### config.mk
export PLATFORM = asap7
export DESIGN_NAME = ifetch_queue_flat
export DESIGN_NICKNAME = d
export VERILOG_FILES = /design/src/rtl/ifetch_queue_pkg.sv /design/src/rtl/ifetch_queue_if.sv /design/src/rtl/ifetch_queue_fifo.sv /design/src/rtl/ifetch_queue.sv /design/src/flat_wrapper.sv
export SDC_FILE = /design/constraint.sdc
export NUM_CORES = 1
export LEC_CHECK = 0
export ABC_AREA = 1
export BUFFER_PORTS_ARGS = -buffer_cell BUFx4_ASAP7_75t_R
export CORE_MARGIN = 1
export CORE_UTILIZATION = 60
export CORNER = TC
export CTS_CLUSTER_SIZE = 16
export DETAILED_ROUTE_END_ITERATION = 8
export PLACE_DENSITY = 0.82
export REMOVE_ABC_BUFFERS = 1
export SYNTH_ARGS = -nofsm -noshare
export SYNTH_HDL_FRONTEND = slang
export SYNTH_SLANG_ARGS = --single-unit
### constraint.sdc
# times in ps, capacitances in fF
create_clock -name clk -period 430 [get_ports clk]
set_input_delay 64.5 -clock clk [delete_from_list [all_inputs] [get_ports clk]]
set_output_delay 64.5 -clock clk [all_outputs]
set_load 5 [all_outputs]
### src/rtl/ifetch_queue_pkg.sv
// Shared types and constants for the Zeptron instruction-fetch queue.
package ifetch_queue_pkg;

  localparam int unsigned IFQ_XLEN  = 32;
  localparam logic [31:0] NOP_INSTR = 32'h0000_0013;
  localparam logic [31:0] PC_STEP   = 32'd4;

  typedef struct packed {
    logic [IFQ_XLEN-1:0] instr;
    logic [IFQ_XLEN-1:0] pc;
  } fetch_entry_t;

  // Bits needed to hold a count in the range 0..n.
  function automatic int unsigned cnt_w(input int unsigned n);
    return $clog2(n + 1);
  endfunction

endpackage

### src/rtl/ifetch_queue_if.sv
// Fetch-unit bus: instruction-memory req/gnt/rvalid channel plus decode valid/ready channel.
interface ifetch_queue_if #(
  parameter int unsigned XLEN = 32
) ();

  logic            mem_i_req;
  logic [XLEN-1:0] mem_i_ra;
  logic            mem_i_gnt;
  logic            mem_i_rvalid;
  logic [XLEN-1:0] mem_i_rd;
  logic            d_valid;
  logic            d_ready;
  logic [XLEN-1:0] d_instr;
  logic [XLEN-1:0] d_pc;
  logic [XLEN-1:0] d_pc4;

  modport master (
    output mem_i_req, mem_i_ra, d_valid, d_instr, d_pc, d_pc4,
    input  mem_i_gnt, mem_i_rvalid, mem_i_rd, d_ready
  );

  modport slave (
    input  mem_i_req, mem_i_ra, d_valid, d_instr, d_pc, d_pc4,
    output mem_i_gnt, mem_i_rvalid, mem_i_rd, d_ready
  );

endinterface

### src/rtl/ifetch_queue_fifo.sv
// Generic synchronous FIFO with show-ahead output, used for entries and in-flight pc tags.
module ifq_fifo
  import ifetch_queue_pkg::*;
#(
  parameter int unsigned DEPTH = 4,
  parameter type T = fetch_entry_t
) (
  input  logic                       clk,
  input  logic                       reset,
  input  logic                       clear,
  input  logic                       push,
  input  logic                       pop,
  input  T                           din,
  output T                           dout,
  output logic                       full,
  output logic                       empty,
  output logic [$clog2(DEPTH+1)-1:0] count
);

  localparam int unsigned AW = (DEPTH > 1) ? $clog2(DEPTH) : 1;
  localparam int unsigned CW = cnt_w(DEPTH);

  T              mem [DEPTH];
  logic [AW-1:0] wr_ptr;
  logic [AW-1:0] rd_ptr;
  logic          do_push;
  logic          do_pop;

  function automatic logic [AW-1:0] bump(input logic [AW-1:0] p);
    return (p == AW'(DEPTH - 1)) ? '0 : p + AW'(1);
  endfunction

  assign full  = (count == CW'(DEPTH));
  assign empty = (count == '0);

  // A push into a full FIFO is legal when the head leaves in the same cycle.
  assign do_push = push && (!full || pop);
  assign do_pop  = pop && !empty;
  assign dout    = mem[rd_ptr];

  always_ff @(posedge clk) begin
    if (reset || clear) begin
      wr_ptr <= '0;
      rd_ptr <= '0;
      count  <= '0;
    end else begin
      if (do_push) wr_ptr <= bump(wr_ptr);
      if (do_pop)  rd_ptr <= bump(rd_ptr);
      case ({do_push, do_pop})
        2'b10:   count <= count + CW'(1);
        2'b01:   count <= count - CW'(1);
        default: count <= count;
      endcase
    end
  end

  always_ff @(posedge clk) begin
    if (do_push && !clear) mem[wr_ptr] <= din;
  end

endmodule

### src/rtl/ifetch_queue.sv
// Decoupled instruction-fetch front end: PC, credit-limited pipelined fetch, entry queue, redirect flush.
// Optional IFQ_BYPASS_EN: a response into an empty queue with d_ready high is presented the same cycle.
module ifetch_queue
  import ifetch_queue_pkg::*;
#(
  parameter int unsigned     XLEN            = 32,
  parameter int unsigned     DEPTH           = 4,
  parameter int unsigned     MAX_OUTSTANDING = 2,
  parameter logic [XLEN-1:0] RESET_PC        = '0
) (
  input  logic            clk,
  input  logic            reset,
  input  logic            redirect,
  input  logic [XLEN-1:0] redirect_pc,
  ifetch_queue_if.master  bus
);

  localparam int unsigned     CW   = cnt_w(DEPTH);
  localparam int unsigned     OW   = cnt_w(MAX_OUTSTANDING);
  localparam logic [XLEN-1:0] STEP = XLEN'(PC_STEP);
  localparam logic [XLEN-1:0] NOP  = XLEN'(NOP_INSTR);

  typedef struct packed {
    logic [XLEN-1:0] instr;
    logic [XLEN-1:0] pc;
  } entry_t;

  logic [XLEN-1:0] pc;
  logic [XLEN-1:0] last_pc;
  logic [XLEN-1:0] last_pc4;
  logic [OW-1:0]   stale;
  logic [OW-1:0]   live;
  logic [CW-1:0]   q_count;
  logic            q_push, q_pop, q_full, q_empty;
  logic            tag_push, tag_pop, tag_full, tag_empty;
  entry_t          q_din, q_dout, head;
  logic [XLEN-1:0] tag_dout;
  logic            req, grant, rsp_live, byp, out_valid;
  logic [31:0]     in_flight, occupancy;

  // Outstanding requests are split into stale (pre-redirect) and live ones;
  // the live count is simply the occupancy of the pc tag FIFO.
  assign rsp_live = bus.mem_i_rvalid && (stale == '0) && !redirect;

`ifdef IFQ_BYPASS_EN
  assign byp = rsp_live && q_empty && bus.d_ready;
`else
  assign byp = 1'b0;
`endif

  assign q_pop    = !q_empty && bus.d_ready;
  assign q_push   = rsp_live && !byp && (!q_full || q_pop);
  assign q_din    = '{instr: bus.mem_i_rd, pc: tag_dout};
  assign tag_pop  = bus.mem_i_rvalid && (stale == '0) && !tag_empty;
  assign grant    = req && bus.mem_i_gnt;
  assign tag_push = grant && !tag_full;

  always_comb begin
    in_flight = 32'(stale) + 32'(live);
    occupancy = 32'(q_count) - 32'(q_pop) + in_flight;
    req       = !reset && !redirect
                && (in_flight < MAX_OUTSTANDING)
                && (occupancy < DEPTH);
  end

  always_comb begin
    out_valid = !q_empty || byp;
    head      = byp ? q_din : q_dout;
  end

  always_ff @(posedge clk) begin
    if (reset) begin
      pc <= RESET_PC;
    end else if (redirect) begin
      pc <= redirect_pc;
    end else if (grant) begin
      pc <= pc + STEP;
    end
  end

  // On redirect every live request turns stale, less any response landing this cycle.
  always_ff @(posedge clk) begin
    if (reset) begin
      stale <= '0;
    end else if (redirect) begin
      stale <= stale + live - OW'(bus.mem_i_rvalid);
    end else if (bus.mem_i_rvalid && (stale != '0)) begin
      stale <= stale - OW'(1);
    end
  end

  always_ff @(posedge clk) begin
    if (reset) begin
      last_pc  <= '0;
      last_pc4 <= '0;
    end else if (out_valid) begin
      last_pc  <= head.pc;
      last_pc4 <= head.pc + STEP;
    end
  end

  ifq_fifo #(
    .DEPTH (DEPTH),
    .T     (entry_t)
  ) u_queue (
    .clk   (clk),
    .reset (reset),
    .clear (redirect),
    .push  (q_push),
    .pop   (q_pop),
    .din   (q_din),
    .dout  (q_dout),
    .full  (q_full),
    .empty (q_empty),
    .count (q_count)
  );

  ifq_fifo #(
    .DEPTH (MAX_OUTSTANDING),
    .T     (logic [XLEN-1:0])
  ) u_tags (
    .clk   (clk),
    .reset (reset),
    .clear (redirect),
    .push  (tag_push),
    .pop   (tag_pop),
    .din   (pc),
    .dout  (tag_dout),
    .full  (tag_full),
    .empty (tag_empty),
    .count (live)
  );

  assign bus.mem_i_req = req;
  assign bus.mem_i_ra  = pc;
  assign bus.d_valid   = out_valid;
  assign bus.d_instr   = out_valid ? head.instr : NOP;
  assign bus.d_pc      = out_valid ? head.pc : last_pc;
  assign bus.d_pc4     = out_valid ? head.pc + STEP : last_pc4;

endmodule

### src/flat_wrapper.sv
// flat-port wrapper written by rule: the top's interface ports become plain ports
module ifetch_queue_flat import ifetch_queue_pkg::*;
#(
  parameter int unsigned     XLEN            = 32,
  parameter int unsigned     DEPTH           = 4,
  parameter int unsigned     MAX_OUTSTANDING = 2,
  parameter logic [XLEN-1:0] RESET_PC        = '0
)
  (clk, reset, redirect, redirect_pc, bus_mem_i_req, bus_mem_i_ra, bus_d_valid, bus_d_instr, bus_d_pc, bus_d_pc4, bus_mem_i_gnt, bus_mem_i_rvalid, bus_mem_i_rd, bus_d_ready);
  ifetch_queue_if #(.XLEN(XLEN)) bus_i ();
  input  logic clk;
  input  logic reset;
  input  logic redirect;
  input  logic [XLEN-1:0] redirect_pc;
  output wire logic [$bits(bus_i.mem_i_req)-1:0] bus_mem_i_req;
  output wire logic [$bits(bus_i.mem_i_ra)-1:0] bus_mem_i_ra;
  output wire logic [$bits(bus_i.d_valid)-1:0] bus_d_valid;
  output wire logic [$bits(bus_i.d_instr)-1:0] bus_d_instr;
  output wire logic [$bits(bus_i.d_pc)-1:0] bus_d_pc;
  output wire logic [$bits(bus_i.d_pc4)-1:0] bus_d_pc4;
  input wire logic [$bits(bus_i.mem_i_gnt)-1:0] bus_mem_i_gnt;
  input wire logic [$bits(bus_i.mem_i_rvalid)-1:0] bus_mem_i_rvalid;
  input wire logic [$bits(bus_i.mem_i_rd)-1:0] bus_mem_i_rd;
  input wire logic [$bits(bus_i.d_ready)-1:0] bus_d_ready;
  assign bus_mem_i_req = bus_i.mem_i_req;
  assign bus_mem_i_ra = bus_i.mem_i_ra;
  assign bus_d_valid = bus_i.d_valid;
  assign bus_d_instr = bus_i.d_instr;
  assign bus_d_pc = bus_i.d_pc;
  assign bus_d_pc4 = bus_i.d_pc4;
  assign bus_i.mem_i_gnt = bus_mem_i_gnt;
  assign bus_i.mem_i_rvalid = bus_mem_i_rvalid;
  assign bus_i.mem_i_rd = bus_mem_i_rd;
  assign bus_i.d_ready = bus_d_ready;
  ifetch_queue #(.XLEN(XLEN), .DEPTH(DEPTH), .MAX_OUTSTANDING(MAX_OUTSTANDING), .RESET_PC(RESET_PC)) u_core (.clk(clk), .reset(reset), .redirect(redirect), .redirect_pc(redirect_pc), .bus(bus_i));
endmodule
# Word-level counts from Yosys, hierarchy flattened
# Memory sizes are Yosys's and may differ from the RTL's. A register that Yosys moved wholly into a read port is not among the register bits.
# Cells that the tools add are included.
# totals
input_bits	70
mem_count	2
ram_bits	320
latchBits	0
out_inout_bits	130
romBits	0
register_bits	109
word_cells	93
# memory_table
memory	depth	width	rd	rd_clocked_by_memory_dff	write_ports	line_no	rtl
u_core.u_queue.mem	4	64	1	1	1	ifetch_queue_fifo.sv:23	T mem [DEPTH];
u_core.u_tags.mem	2	32	1	1	1	ifetch_queue_fifo.sv:23	
# op_classes
addsub	16
shift	0
n_eq_ne	8
mul	0
n_bitwise	0
reduce_logical	34
div_mod_pow	0
mux	21
n_lt_le_gt_ge	2
# ops
cell	count
$mux 32	5
$add 32x3->32 const B	2
$add 32x32->32	1
$lt 32x2->1 const B	1
$lt 32x3->1 const B	1
$logic_and 1x1->1	17
$mux 2	6
$eq 2x2->1 const B	5
$reduce_bool 2->1	5
$mux 1	8
$add 2x1->2 const B	3
$logic_not 1->1	6
$pmux 3 s2	1
$eq 2x1->1 const B	2
$logic_not 2->1	2
$pmux 2 s2	1
$sub 2x1->2 const B	2
$sub 3x1->4	1
$add 2x2->3	1
$add 3x1->3 const B	1
$eq 3x3->1 const B	1
$logic_not 3->1	1
$logic_or 1x1->1	3
$sub 3x1->3 const B	1
other kinds (3)	4

# Logic depth before layout (Yosys ltp)
# Gate-level depths: netlist of the first run.
# depth
word_depth	13
mapped_depth	15
ltp_nobuf	12

# Hierarchy
# From an unflattened synthesis of the first run, not the netlist that was laid out.
# hier_totals
hier_cells	2472
area_unflattened_um2	314.870
# by_module_without_submodules
mod	area_each_um2	seq_area_each_um2	cells_each	n_inst
ifq_fifo (u_core.u_queue)	171.228	77.274	1249	1
ifetch_queue	96.155	28.577	839	1
ifq_fifo (u_core.u_tags)	47.487	20.120	384	1

# Least setup slack after synthesis of the first run
# OpenSTA, ideal clock, no wires.
# synth_timing
path_type	reg-to-output
startpoint	reg (tool-made name)
endpoint	out bus_d_pc4[20]
required_time_ps	365.5
path_stages_with_launch	14
path_buffers	2
t_arrival_ps	360.4
path_slack_ps	5.1
path_cell_list	DFFHQNx1 > BUFx12f > INVx8 > BUFx12f > NOR2x1 > NOR2x1 > NOR2x1 > NAND3x2 > NOR2x2 > NAND2x2 > NOR2x2 > XOR2x2 > NAND2x2 > NAND2x1
# synth_lines
item	line_no	rtl
to (decl)	flat_wrapper.sv:20	output wire logic [$bits(bus_i.d_pc4)-1:0] bus_d_pc4;

==> results of run 1 <==
cells in the mapped netlist, types with 2 or more instances:
cell      number  area, um^2
AOI22x1        9        1.31
AND4x1         5       0.510
XNOR2x2        2       0.321
OR2x2          3       0.262
NAND2x2        8        1.17
OR3x1         25        2.19
BUFx2        120        8.75
XOR2x2        30        4.81
NOR2x2         9        1.31
NAND3x2        2       0.583
INVx1        130        5.69
INVx2          4       0.233
AO21x2         2       0.204
OAI21x1       89        10.4
OA21x2       304        31.0
OR4x1          8       0.816
NOR2x1       269        23.5
NAND2x1      372        32.5
BUFx3         10       0.875
AO21x1       267        23.4
XOR2x1         2       0.350
DFFHQNx1     432         126
AND3x1        25        2.19
BUFx4f         8       0.933
NOR3x1         9        1.44
OAI22x1       17        2.48
AOI21x1       99        11.5
AO22x1         2       0.262
NAND3x1        8        1.28
BUFx6f        11        1.60
BUFx12f        6        1.57
AND2x2        89        7.79
stage by stage:
stage	util	setup slack, ps	setup TNS, ps
floorplan	-	-582	-171534
global placement	0.660	-20.7	-276
detailed placement	0.660	-28.7	-419
CTS	0.713	-120	-3928
global route	0.733	-142	-5285
finish	0.733	-132	-4391
cell families (layout without fill, tap and decap cells):
family | Yosys count | count (layout)
buffers and inverters | 293 | 669
AO/OA/AOI/OAI | 792 | 792
flip-flops | 432 | 432
XOR/XNOR | 34 | 34
AND/OR/NAND/NOR | 835 | 835
final cells by class:
cell class,count,share of cell area
multi-input cells,1661,0.448
flip-flops and latches,432,0.339
repair buffers,474,0.151
clock buffers,56,0.0305
inverters,137,0.0175
well taps,166,0.0130
repair inverters,2,0.000784
worst max-delay path: stages, from the launching register on:
cell	delay, ps
DFFHQNx3	76
BUFx6f	26
BUFx6f	19
INVx8	10
BUFx6f	19
NOR2x1	11
OAI22x1	23
NOR2x1	26
NAND2x2	20
NOR2x2	22
NAND2x2	27
BUFx3	25
INVx3	8
AO21x1	22
NAND2x1	15
NAND2x1	14
BUFx6f	22
repair_timing:
item / 4_1_cts / 5_1_grt
setup buffers: 44 / 48
endpoints found under the setup margin: 117 / 116
cloned: 4 / 10
pin swaps: 69 / 98
resized for setup: 236 / 153
hold buffers: 46 / 0
endpoints found under the hold margin: 145 / 0
flip-flops by register name (all words and copies together) (netlist names), named ones only:
name                   cells
u_core.u_queue.mem       256
u_core.u_tags.mem         64
u_core.bus.mem_i_ra       32
u_core.last_pc4           32
u_core.last_pc            32
u_core.u_queue.count       3
u_core.stale               2
u_core.u_queue.rd_ptr      2
u_core.u_queue.wr_ptr      2
u_core.u_tags.count        2
u_core.u_tags.rd_ptr       1
u_core.u_tags.wr_ptr       1
worst paths after layout:
path / endpoint
min: u_core.bus.mem_i_ra[19]$_SDFFE_PP0P_
max reg2reg: u_core.last_pc4[19]$_SDFF_PP0_
min reg2reg: u_core.u_tags.count[1]$_SDFFE_PP0P_
max: bus_d_pc4[19]
where the power goes:
part,switching (uW),total [uW],internal [uW]
clock network,422,947,525
registers,130,1610,1480
logic,596,1240,648
total,1150,3800,2650
layer usage:
metal | up-vias | routed length, um | part of all wire
M7 | - | 14 | 0.0021
M6 | 6 | 1 | 0.00015
M5 | 8 | 151 | 0.023
M4 | 164 | 602 | 0.090
M3 | 1154 | 3440 | 0.52
M2 | 12000 | 2460 | 0.37
M1 | 8506 | - | -
==> results.txt, run 1 <==
Commonest non-fill, non-tap cell in the layout - DFFHQNx1
Pin count of the biggest net entering global routing - 85
Dpl cell area - 335 um^2
Total grt overflow - 0
Starting Density - 0.609
Core Footprint - 507 um^2
Final net count - 2808
Top_reg_cell synth - DFFHQNx1
MaxCap Viol Count - 0
Cell count after placement - 2733
Vias/cell - 7.45
Design Area, Final - 372 um^2
GR peak layer - M2
Worst R2R Path Depth - 18
Simple-gate portion of the synthesized area - 0.247
H-tree Lvls - 1
Filler cells - 2311
Startpoint Class - register
Overall routed net length - 6670 um
ANT cells - 0
DRT Pass-1 Iters - 4
Count of cell types in the netlist - 42
Crit Path Class - register to output port
Row cnt - 83
# clock sinks - 432
Grt M4 use - 0.0263
Violated checks - setup timing
Compound-Gate Fraction of Synth Area - 0.262
# setup viols final - 83
Seq/Total Area, Yosys - 0.408
Total GRT Usage - 0.125
Wire length per cell - 2.28 um
GP Congestion - 0.570
Synth-to-Final Area Change - 20.5%
First-pass GRT wire length - 10200 um
Tcrit/Tclk final - 1.31
CTS tree - built
Clk buf depth - 3
Most frequent cells in the layout - 428 x DFFHQNx1, 362 x NAND2x1, 304 x OA21x2
Peak Freq - 1.78 GHz
Worst Hold Launch - redirect_pc[19]
#FFs+latches synth - 432
Leak - 0.399 uW
Synth Area per Inst - 0.129 um^2
WP data arrival - 497 ps
Flip-flop and latch area - 126 um^2
Final instance count without filler cells - 2928
DRT iter0 DRCs - 409
Die Ht - 24.7 um
Synthesized-area fraction occupied by adder cells - 0
Layout cell share with drive strength beyond 1 - 0.385
Clock root cell - BUFx8
Peak VDD IR - 5.43 mV
Setup Skew - 12.4 ps
M3 usage - 0.268
M2 Usage GRT - 0.293
WHS - 5.95 ps
Actual slew at the worst max-slew pin - 181 ps
Vias post-DR - 21800
Element type at the critical path end - output port
XOR/XNOR share of the synthesized area - 0.0178
Largest family of logic cells by synthesized area - compound AO/OA/AOI/OAI gates
# IOs - 200
Antenna viol nets, final - 0
Worst hold stages - 5
HPWL Detailed - 4470 um
Die width - 24.7 um
Worst R2R Setup Slack - -12 ps
Syn Std Cell Area - 309 um^2
Max-slew headroom - 0.433
Area taken by multi-input logic gates - 167 um^2
Fin crit period - 562 ps
Port-buffer cells - 199
Insertion delay to the later sink of the worst-skew pair - 102 ps
CP max FO - 5
Cts bufs inserted - 30
HP Class - primary input to register
Vias in the first global route - 19900
DRC - 0
Final Worst Setup Slack - -132 ps
Final hold vios - 0
Full die area - 609 um^2
Gate Count Post-Synth - 2386
Synth warnings - 1
Clk pin slew, worst setup/hold paths - 17 ps
Power per Cell Area - 10200 mW/mm^2
Async set or reset register ratio after synthesis - 0
Pins Over Slew Limit - 0
CP required - 366 ps
Status - finished with violations
Unrepaired setup endpoints after global routing - true
Power, Total - 3800 uW
Power figures use the tool's default switching activity.
==> run 2, diff against run 1 <==
Settings changed: GPL_TIMING_DRIVEN set to 0.
==> run 2 against run 1 <==
Against the previous run: the run still ends with setup timing unresolved; sequential power about the same; final cell count fell by 1.6%; clock skew is 0.077 ps higher; hold slack got worse by 1.2 ps.
==> results.txt, run 2 (synthesis gave the netlist of run 1 again) <==
Status - finished with violations (unchanged)
Violated checks - setup timing (unchanged)
DRT Pass-1 Iters - 4 (unchanged)
Total grt overflow - 0 (unchanged)
Worst R2R Setup Slack - -16 ps (was -12 ps)
# IOs - 200 (unchanged)
CTS tree - built (unchanged)
Largest register FFs - 256 (unchanged)
Largest Register - u_core.u_queue.mem (unchanged)
HP Class - primary input to register (unchanged)
Peak VDD IR - 5.30 mV (was 5.43 mV)
Overall routed net length - 6920 um (was 6670 um)
DP Worst Slack - -234 ps (was -28.7 ps)
Cell count after placement - 2654 (was 2733)
Port-buffer cells - 199 (unchanged)
Die width - 24.7 um (unchanged)
M4 WL post-DR - 711 um (was 602 um)
M3 WL - 3580 um (was 3440 um)
Clk buf depth - 3 (unchanged)
Final hold vios - 0 (unchanged)
GP Congestion - 0.549 (was 0.570)
Antenna viol nets, final - 0 (unchanged)
CP Buf/Inv Count - 5 (was 7)
CP delay by family, top - simple AND/OR/NAND/NOR gates (unchanged)
# clock sinks - 432 (unchanged)
Row cnt - 83 (unchanged)
Vias in the first global route - 20300 (was 19900)
Final net count - 2776 (was 2808)
Most frequent cells in the layout - 427 x DFFHQNx1, 365 x NAND2x1, 304 x OA21x2 (was 428 x DFFHQNx1, 362 x NAND2x1, 304 x OA21x2)
Clock root cell - BUFx8 (unchanged)
Max-slew headroom - 0.397 (was 0.433)
MaxCap Viol Count - 0 (unchanged)
Vias post-DR - 21900 (was 21800)
Die Ht - 24.7 um (unchanged)
Unrepaired setup endpoints after global routing - true (unchanged)
Commonest non-fill, non-tap cell in the layout - DFFHQNx1 (unchanged)
Actual slew at the worst max-slew pin - 193 ps (was 181 ps)
Final instance count without filler cells - 2882 (was 2928)
Pins Over Slew Limit - 0 (unchanged)
DRC - 0 (unchanged)
Largest stage delay, worst path - 76 ps (about the same)
Leak - 0.417 uW (was 0.399 uW)
Insertion delay to the later sink of the worst-skew pair - 105 ps (was 102 ps)
Crit Path Class - register to output port (unchanged)
Startpoint Class - register (unchanged)
HPWL Detailed - 4290 um (was 4470 um)
Clk pin slew, worst setup/hold paths - 15 ps (was 17 ps)
Synth-to-Final Area Change - 21.6% (was 20.5%)
DRT iter0 DRCs - 331 (was 409)
Full die area - 609 um^2 (unchanged)
H-tree Lvls - 1 (unchanged)
Total GRT Usage - 0.131 (was 0.125)
Max stage delay cell, worst path - DFFHQNx3 (unchanged)
Final Worst Setup Slack - -156 ps (was -132 ps)
Worst path cell trace - BUFx24, BUFx24, INVx13, NOR2x1, OAI22x1, NOR2x1, NAND2x1, NOR2x1, NAND2x2, NOR2x2, BUFx6f, NAND2x2, AO21x1, NAND2x1, BUFx6f (was BUFx6f, BUFx6f, INVx8, BUFx6f, NOR2x1, OAI22x1, NOR2x1, NAND2x2, NOR2x2, NAND2x2, BUFx3, INVx3, AO21x1, NAND2x1, NAND2x1, BUFx6f)
Biggest registers after layout - u_core.u_queue.mem: 256 flops, u_core.u_tags.mem: 64 flops (unchanged)
Vias/cell - 7.61 (was 7.45)
Peak Freq - 1.71 GHz (was 1.78 GHz)
Layout cell share with drive strength beyond 1 - 0.374 (was 0.385)
# setup viols final - 131 (was 83)
Finished Core Util - 0.740 (was 0.733)
Tcrit/Tclk final - 1.36 (was 1.31)
ANT cells - 0 (unchanged)
Element type at the critical path end - output port (unchanged)
First-pass GRT wire length - 10500 um (was 10200 um)
Setup Skew - 12.4 ps (about the same)
Core Footprint - 507 um^2 (unchanged)
Starting Density - 0.609 (unchanged)
Wire length per cell - 2.40 um (was 2.28 um)
M2 wire length - 2430 um (was 2460 um)
Power per Cell Area - 9850 mW/mm^2 (was 10200 mW/mm^2)
WP data arrival - 522 ps (was 497 ps)
Most used cell, CP - NOR2x1 (was BUFx6f)
CP required - 366 ps (about the same)
Cts bufs inserted - 30 (unchanged)
CP max FO - 8 (was 5)
Pin count of the biggest net entering global routing - 44 (was 85)
Fin crit period - 586 ps (was 562 ps)
-- run 2: cell types whose count changed in the layout (fill, tap and decap cells not counted), sizes merged --
cell     previous run  this run
INV               139       149
BUF               530       468
CKINVDC             0         6
-- run 2: worst reg2reg max path, stage by stage (launching register included) --
cell and delay [ps]:
DFFHQNx1 63, NAND2x2 18, NOR2x2 26, BUFx12f 29
NOR2x2 15, OAI21x1 14, AND2x2 21, AOI21x1 24
NAND2x2 53, NOR2x2 44, BUFx12f 35, BUFx12f 28
BUFx12f 26, NOR2x1 14, AO21x1 16
-- run 2: power by group --
group | internal, uW | leakage (uW) | switching (uW) | total (uW)
Combinational | 606 | 0.306 | 582 | 1190
Sequential | 1480 | 0.0955 | 128 | 1610
Clock | 482 | 0.0156 | 421 | 903
Total | 2570 | 0.417 | 1130 | 3700
-- run 2: path summary, 6_finish.rpt --
check,from,cells past startpoint,end
min reg2reg,u_core.u_tags.count[1]$_SDFFE_PP0P_,1,u_core.u_tags.count[1]$_SDFFE_PP0P_
max reg2reg,u_core.u_queue.count[1]$_SDFFE_PP0P_,14,u_core.u_tags.mem[1][3]$_DFFE_PP_
max,register,15,bus_d_pc4[24]
min,redirect_pc[10],4,u_core.bus.mem_i_ra[10]$_SDFFE_PP0P_
-- run 2: routing by layer --
metal / global-route usage / part of all wire / vias up
M6: 0 / 0 / 2
M1: - / - / 8427
M5: 0.0218 / 0.029 / 2
M3: 0.286 / 0.52 / 1299
M4: 0.0278 / 0.10 / 183
M7: 0 / 0 / -
M2: 0.298 / 0.35 / 12000
-- run 2: repair_timing --
item                                    4_1_cts  5_1_grt
gates cloned                                 24        4
setup buffers                                78       38
endpoints found under the hold margin       141        0
hold buffers                                 45        0
endpoints found under the setup margin      380      167
pin swaps                                    69       66
resized for setup                           288      108
-- run 2: through the flow --
step	TNS (ps)	total power (uW)	hold WS (ps)	cell area (um^2)
6_report	-8097	3700	4.79	375
5_1_grt	-9958	3790	0.161	375
4_1_cts	-6976	3640	1.14	367
3_5_place_dp	-48935	2640	64.3	333
3_3_place_gp	-293164	2630	64.1	320
2_1_floorplan	-171534	2430	59.2	295
-- run 2: layout make-up --
type                            count  area (um^2)
Inverter                          137         7.71
Clock inverter                      1        0.379
Multi-Input combinational cell   1661          166
Sequential cell                   432          126
Tap cell                          166         4.84
Fill cell                        2264          132
Timing Repair Buffer              427         57.2
Clock buffer                       41         9.99
Timing Repair inverter             17         3.32
==> run 3, diff against run 2 <==
Settings changed: REMOVE_ABC_BUFFERS 1 to not set.
==> run 3 against run 2 <==
Against the previous run: via count is 0.98% higher; die area stayed put; sequential cell count did not move; worst setup slack better by 16 ps; power is 0.40% lower; design area fell by 3.2%; the flow still finishes with violations (setup timing).
==> results.txt, run 3 (synthesis gave the netlist of run 1 again) <==
# setup viols final - 96 (was 131)
First-pass GRT wire length - 11000 um (was 10500 um)
Crit Path Class - register to output port (unchanged)
MaxCap Viol Count - 0 (unchanged)
Worst R2R Setup Slack - 4 ps (was -16 ps)
Status - finished with violations (unchanged)
Final net count - 2836 (was 2776)
Biggest registers after layout - u_core.u_queue.mem: 256 flops, u_core.u_tags.mem: 64 flops (unchanged)
Peak VDD IR - 4.86 mV (was 5.30 mV)
Pin count of the biggest net entering global routing - 17 (was 44)
# IOs - 200 (unchanged)
Peak Freq - 1.75 GHz (was 1.71 GHz)
Starting Density - 0.609 (unchanged)
Worst Hold Launch - redirect_pc[30] (was redirect_pc[10])
Syn nets - 2456
Element type at the critical path end - output port (unchanged)
Min-Delay Endpoint - u_core.bus.mem_i_ra[30]$_SDFFE_PP0P_ (was u_core.bus.mem_i_ra[10]$_SDFFE_PP0P_)
HP Class - primary input to register (unchanged)
Vias post-DR - 22200 (was 21900)
Die Ht - 24.7 um (unchanged)
Cts bufs inserted - 30 (unchanged)
H-tree Lvls - 1 (unchanged)
Final instance count without filler cells - 2931 (was 2882)
WP data arrival - 505 ps (was 522 ps)
CP max FO - 7 (was 8)
Tcrit/Tclk final - 1.33 (was 1.36)
Cell count after placement - 2750 (was 2654)
Clock power share - 0.238 (was 0.244)
DRC - 0 (unchanged)
Violated checks - setup timing (unchanged)
Pins Over Slew Limit - 0 (unchanged)
Row cnt - 83 (unchanged)
# clock sinks - 432 (unchanged)
DRT Pass-1 Iters - 4 (unchanged)
Total GRT Usage - 0.139 (was 0.131)
Worst r2r dst - u_core.last_pc4[20]$_SDFF_PP0_ (was u_core.u_tags.mem[1][3]$_DFFE_PP_)
Fin crit period - 570 ps (was 586 ps)
Layout cell share with drive strength beyond 1 - 0.382 (was 0.374)
Total grt overflow - 0 (unchanged)
CP required - 366 ps (about the same)
Antenna viol nets, final - 0 (unchanged)
Actual slew at the worst max-slew pin - 98.0 ps (was 193 ps)
Vias/cell - 7.56 (was 7.61)
Combinational share of power - 0.327 (was 0.321)
Die width - 24.7 um (unchanged)
Startpoint Class - register (unchanged)
Full die area - 609 um^2 (unchanged)
Filler cells - 2431 (was 2264)
Worst hold stages - 4 (unchanged)
GP Congestion - 0.591 (was 0.549)
Commonest non-fill, non-tap cell in the layout - DFFHQNx1 (unchanged)
Largest Register - u_core.u_queue.mem (unchanged)
Largest register FFs - 256 (unchanged)
Vias in the first global route - 20400 (was 20300)
DRT iter0 DRCs - 425 (was 331)
ANT cells - 0 (unchanged)
Clk pin slew, worst setup/hold paths - 16 ps (was 15 ps)
Insertion delay to the later sink of the worst-skew pair - 104 ps (was 105 ps)
CTS tree - built (unchanged)
HPWL Detailed - 5160 um (was 4290 um)
Port-buffer cells - 198 (was 199)
Final Worst Setup Slack - -140 ps (was -156 ps)
Clock root cell - BUFx8 (unchanged)
Wire length per cell - 2.45 um (was 2.40 um)
Core Footprint - 507 um^2 (unchanged)
Power per Cell Area - 10100 mW/mm^2 (was 9850 mW/mm^2)
Most frequent cells in the layout - 430 x DFFHQNx1, 359 x NAND2x1, 304 x OA21x2 (was 427 x DFFHQNx1, 365 x NAND2x1, 304 x OA21x2)
Internal power - 2550 uW (was 2570 uW)
Fin Setup TNS - -6590 ps (was -8097 ps)
Max-slew headroom - 0.694 (was 0.397)
Sw Pwr - 1130 uW (about the same)
Clk buf depth - 3 (unchanged)
Flop pwr share - 0.435 (about the same)
Leak - 0.373 uW (was 0.417 uW)
Setup Skew - 14.3 ps (was 12.4 ps)
Overall routed net length - 7180 um (was 6920 um)
Unrepaired setup endpoints after global routing - true (unchanged)
Worst R2R Path Depth - 15 (was 14)
Synth-to-Final Area Change - 17.7% (was 21.6%)
Final hold vios - 0 (unchanged)
Sw Share - 0.308 (was 0.306)
run 3: cell types whose count changed in the layout (fill, tap and decap cells not counted), sizes merged:
cell / change
BUF: +67
INV: -12
CKINVDC: -6
run 3: what timing repair did:
item / in CTS / in global routing
setup buffers: 79 / 22
hold buffers: 46 / 0
endpoints found under the hold margin: 142 / 0
gates resized for setup: 186 / 33
pin swaps: 96 / 72
endpoints found under the setup margin: 98 / 98
cloned: 3 / 0
run 3: layer usage:
| layer | GRT usage | up-vias | wire length (um) |
|---|---|---|---|
| M2 | 0.317 | 12000 | 2510 |
| M3 | 0.308 | 1426 | 3740 |
| M7 | 0 | - | 0 |
| M4 | 0.0237 | 159 | 773 |
| M6 | 0 | 0 | 0 |
| M1 | - | 8533 | - |
| M5 | 0.0199 | 0 | 163 |
run 3: power by group through the flow:
stage	combinational, uW	clock, uW	sequential [uW]
2_1_floorplan	809	0	1630
3_3_place_gp	1010	0	1630
3_5_place_dp	1010	0	1640
4_1_cts	1150	877	1600
5_1_grt	1240	911	1610
6_report	1200	878	1600
run 3: final cells by class:
| class | instances | area, um^2 | area share |
|---|---|---|---|
| multi-input combinational | 1661 | 166 | 0.457 |
| sequential | 432 | 126 | 0.347 |
| timing repair buffer | 348 | 35.2 | 0.0967 |
| buffer | 156 | 15.6 | 0.0428 |
| clock buffer | 31 | 9.51 | 0.0262 |
| inverter | 137 | 6.43 | 0.0177 |
| tap | 166 | 4.84 | 0.0133 |
run 3: worst max-delay path by stage:
stage,cells past startpoint,slack [ps],end
6_report,15,-140,bus_d_pc4[30]
2_1_floorplan,13,5,bus_d_pc4[20]
5_1_grt,14,-151,bus_d_pc4[20]
3_5_place_dp,14,-66,bus_d_pc4[20]
4_1_cts,14,-128,bus_d_pc4[20]
3_3_place_gp,14,-65,bus_d_pc4[20]
run 3: critical path: stages, from the launching register on:
cell and delay [ps]:
DFFHQNx1 63, BUFx12 38, INVx11 13, BUFx12f 22, BUFx4f 25, NOR2x1 15
NOR2x1 22, NOR2x2 21, AND2x2 31, NAND2x2 19, NOR2x1 15, NAND2x1 21
OA21x2 27, OAI21x1 17, NAND2x1 20, BUFx6f 22
run 3: stage by stage:
step | setup WS, ps | total power, uW | cell area, um^2 | util | hold WS (ps)
finish | -140 | 3680 | 363 | 0.717 | 5.23
global route | -151 | 3770 | 363 | 0.717 | 0.407
CTS | -128 | 3640 | 360 | 0.710 | 2.28
detailed placement | -66.1 | 2650 | 334 | 0.658 | 64.6
global placement | -65.1 | 2640 | 334 | 0.658 | 63.9
floorplan | 5.10 | 2430 | 309 | - | 60.7
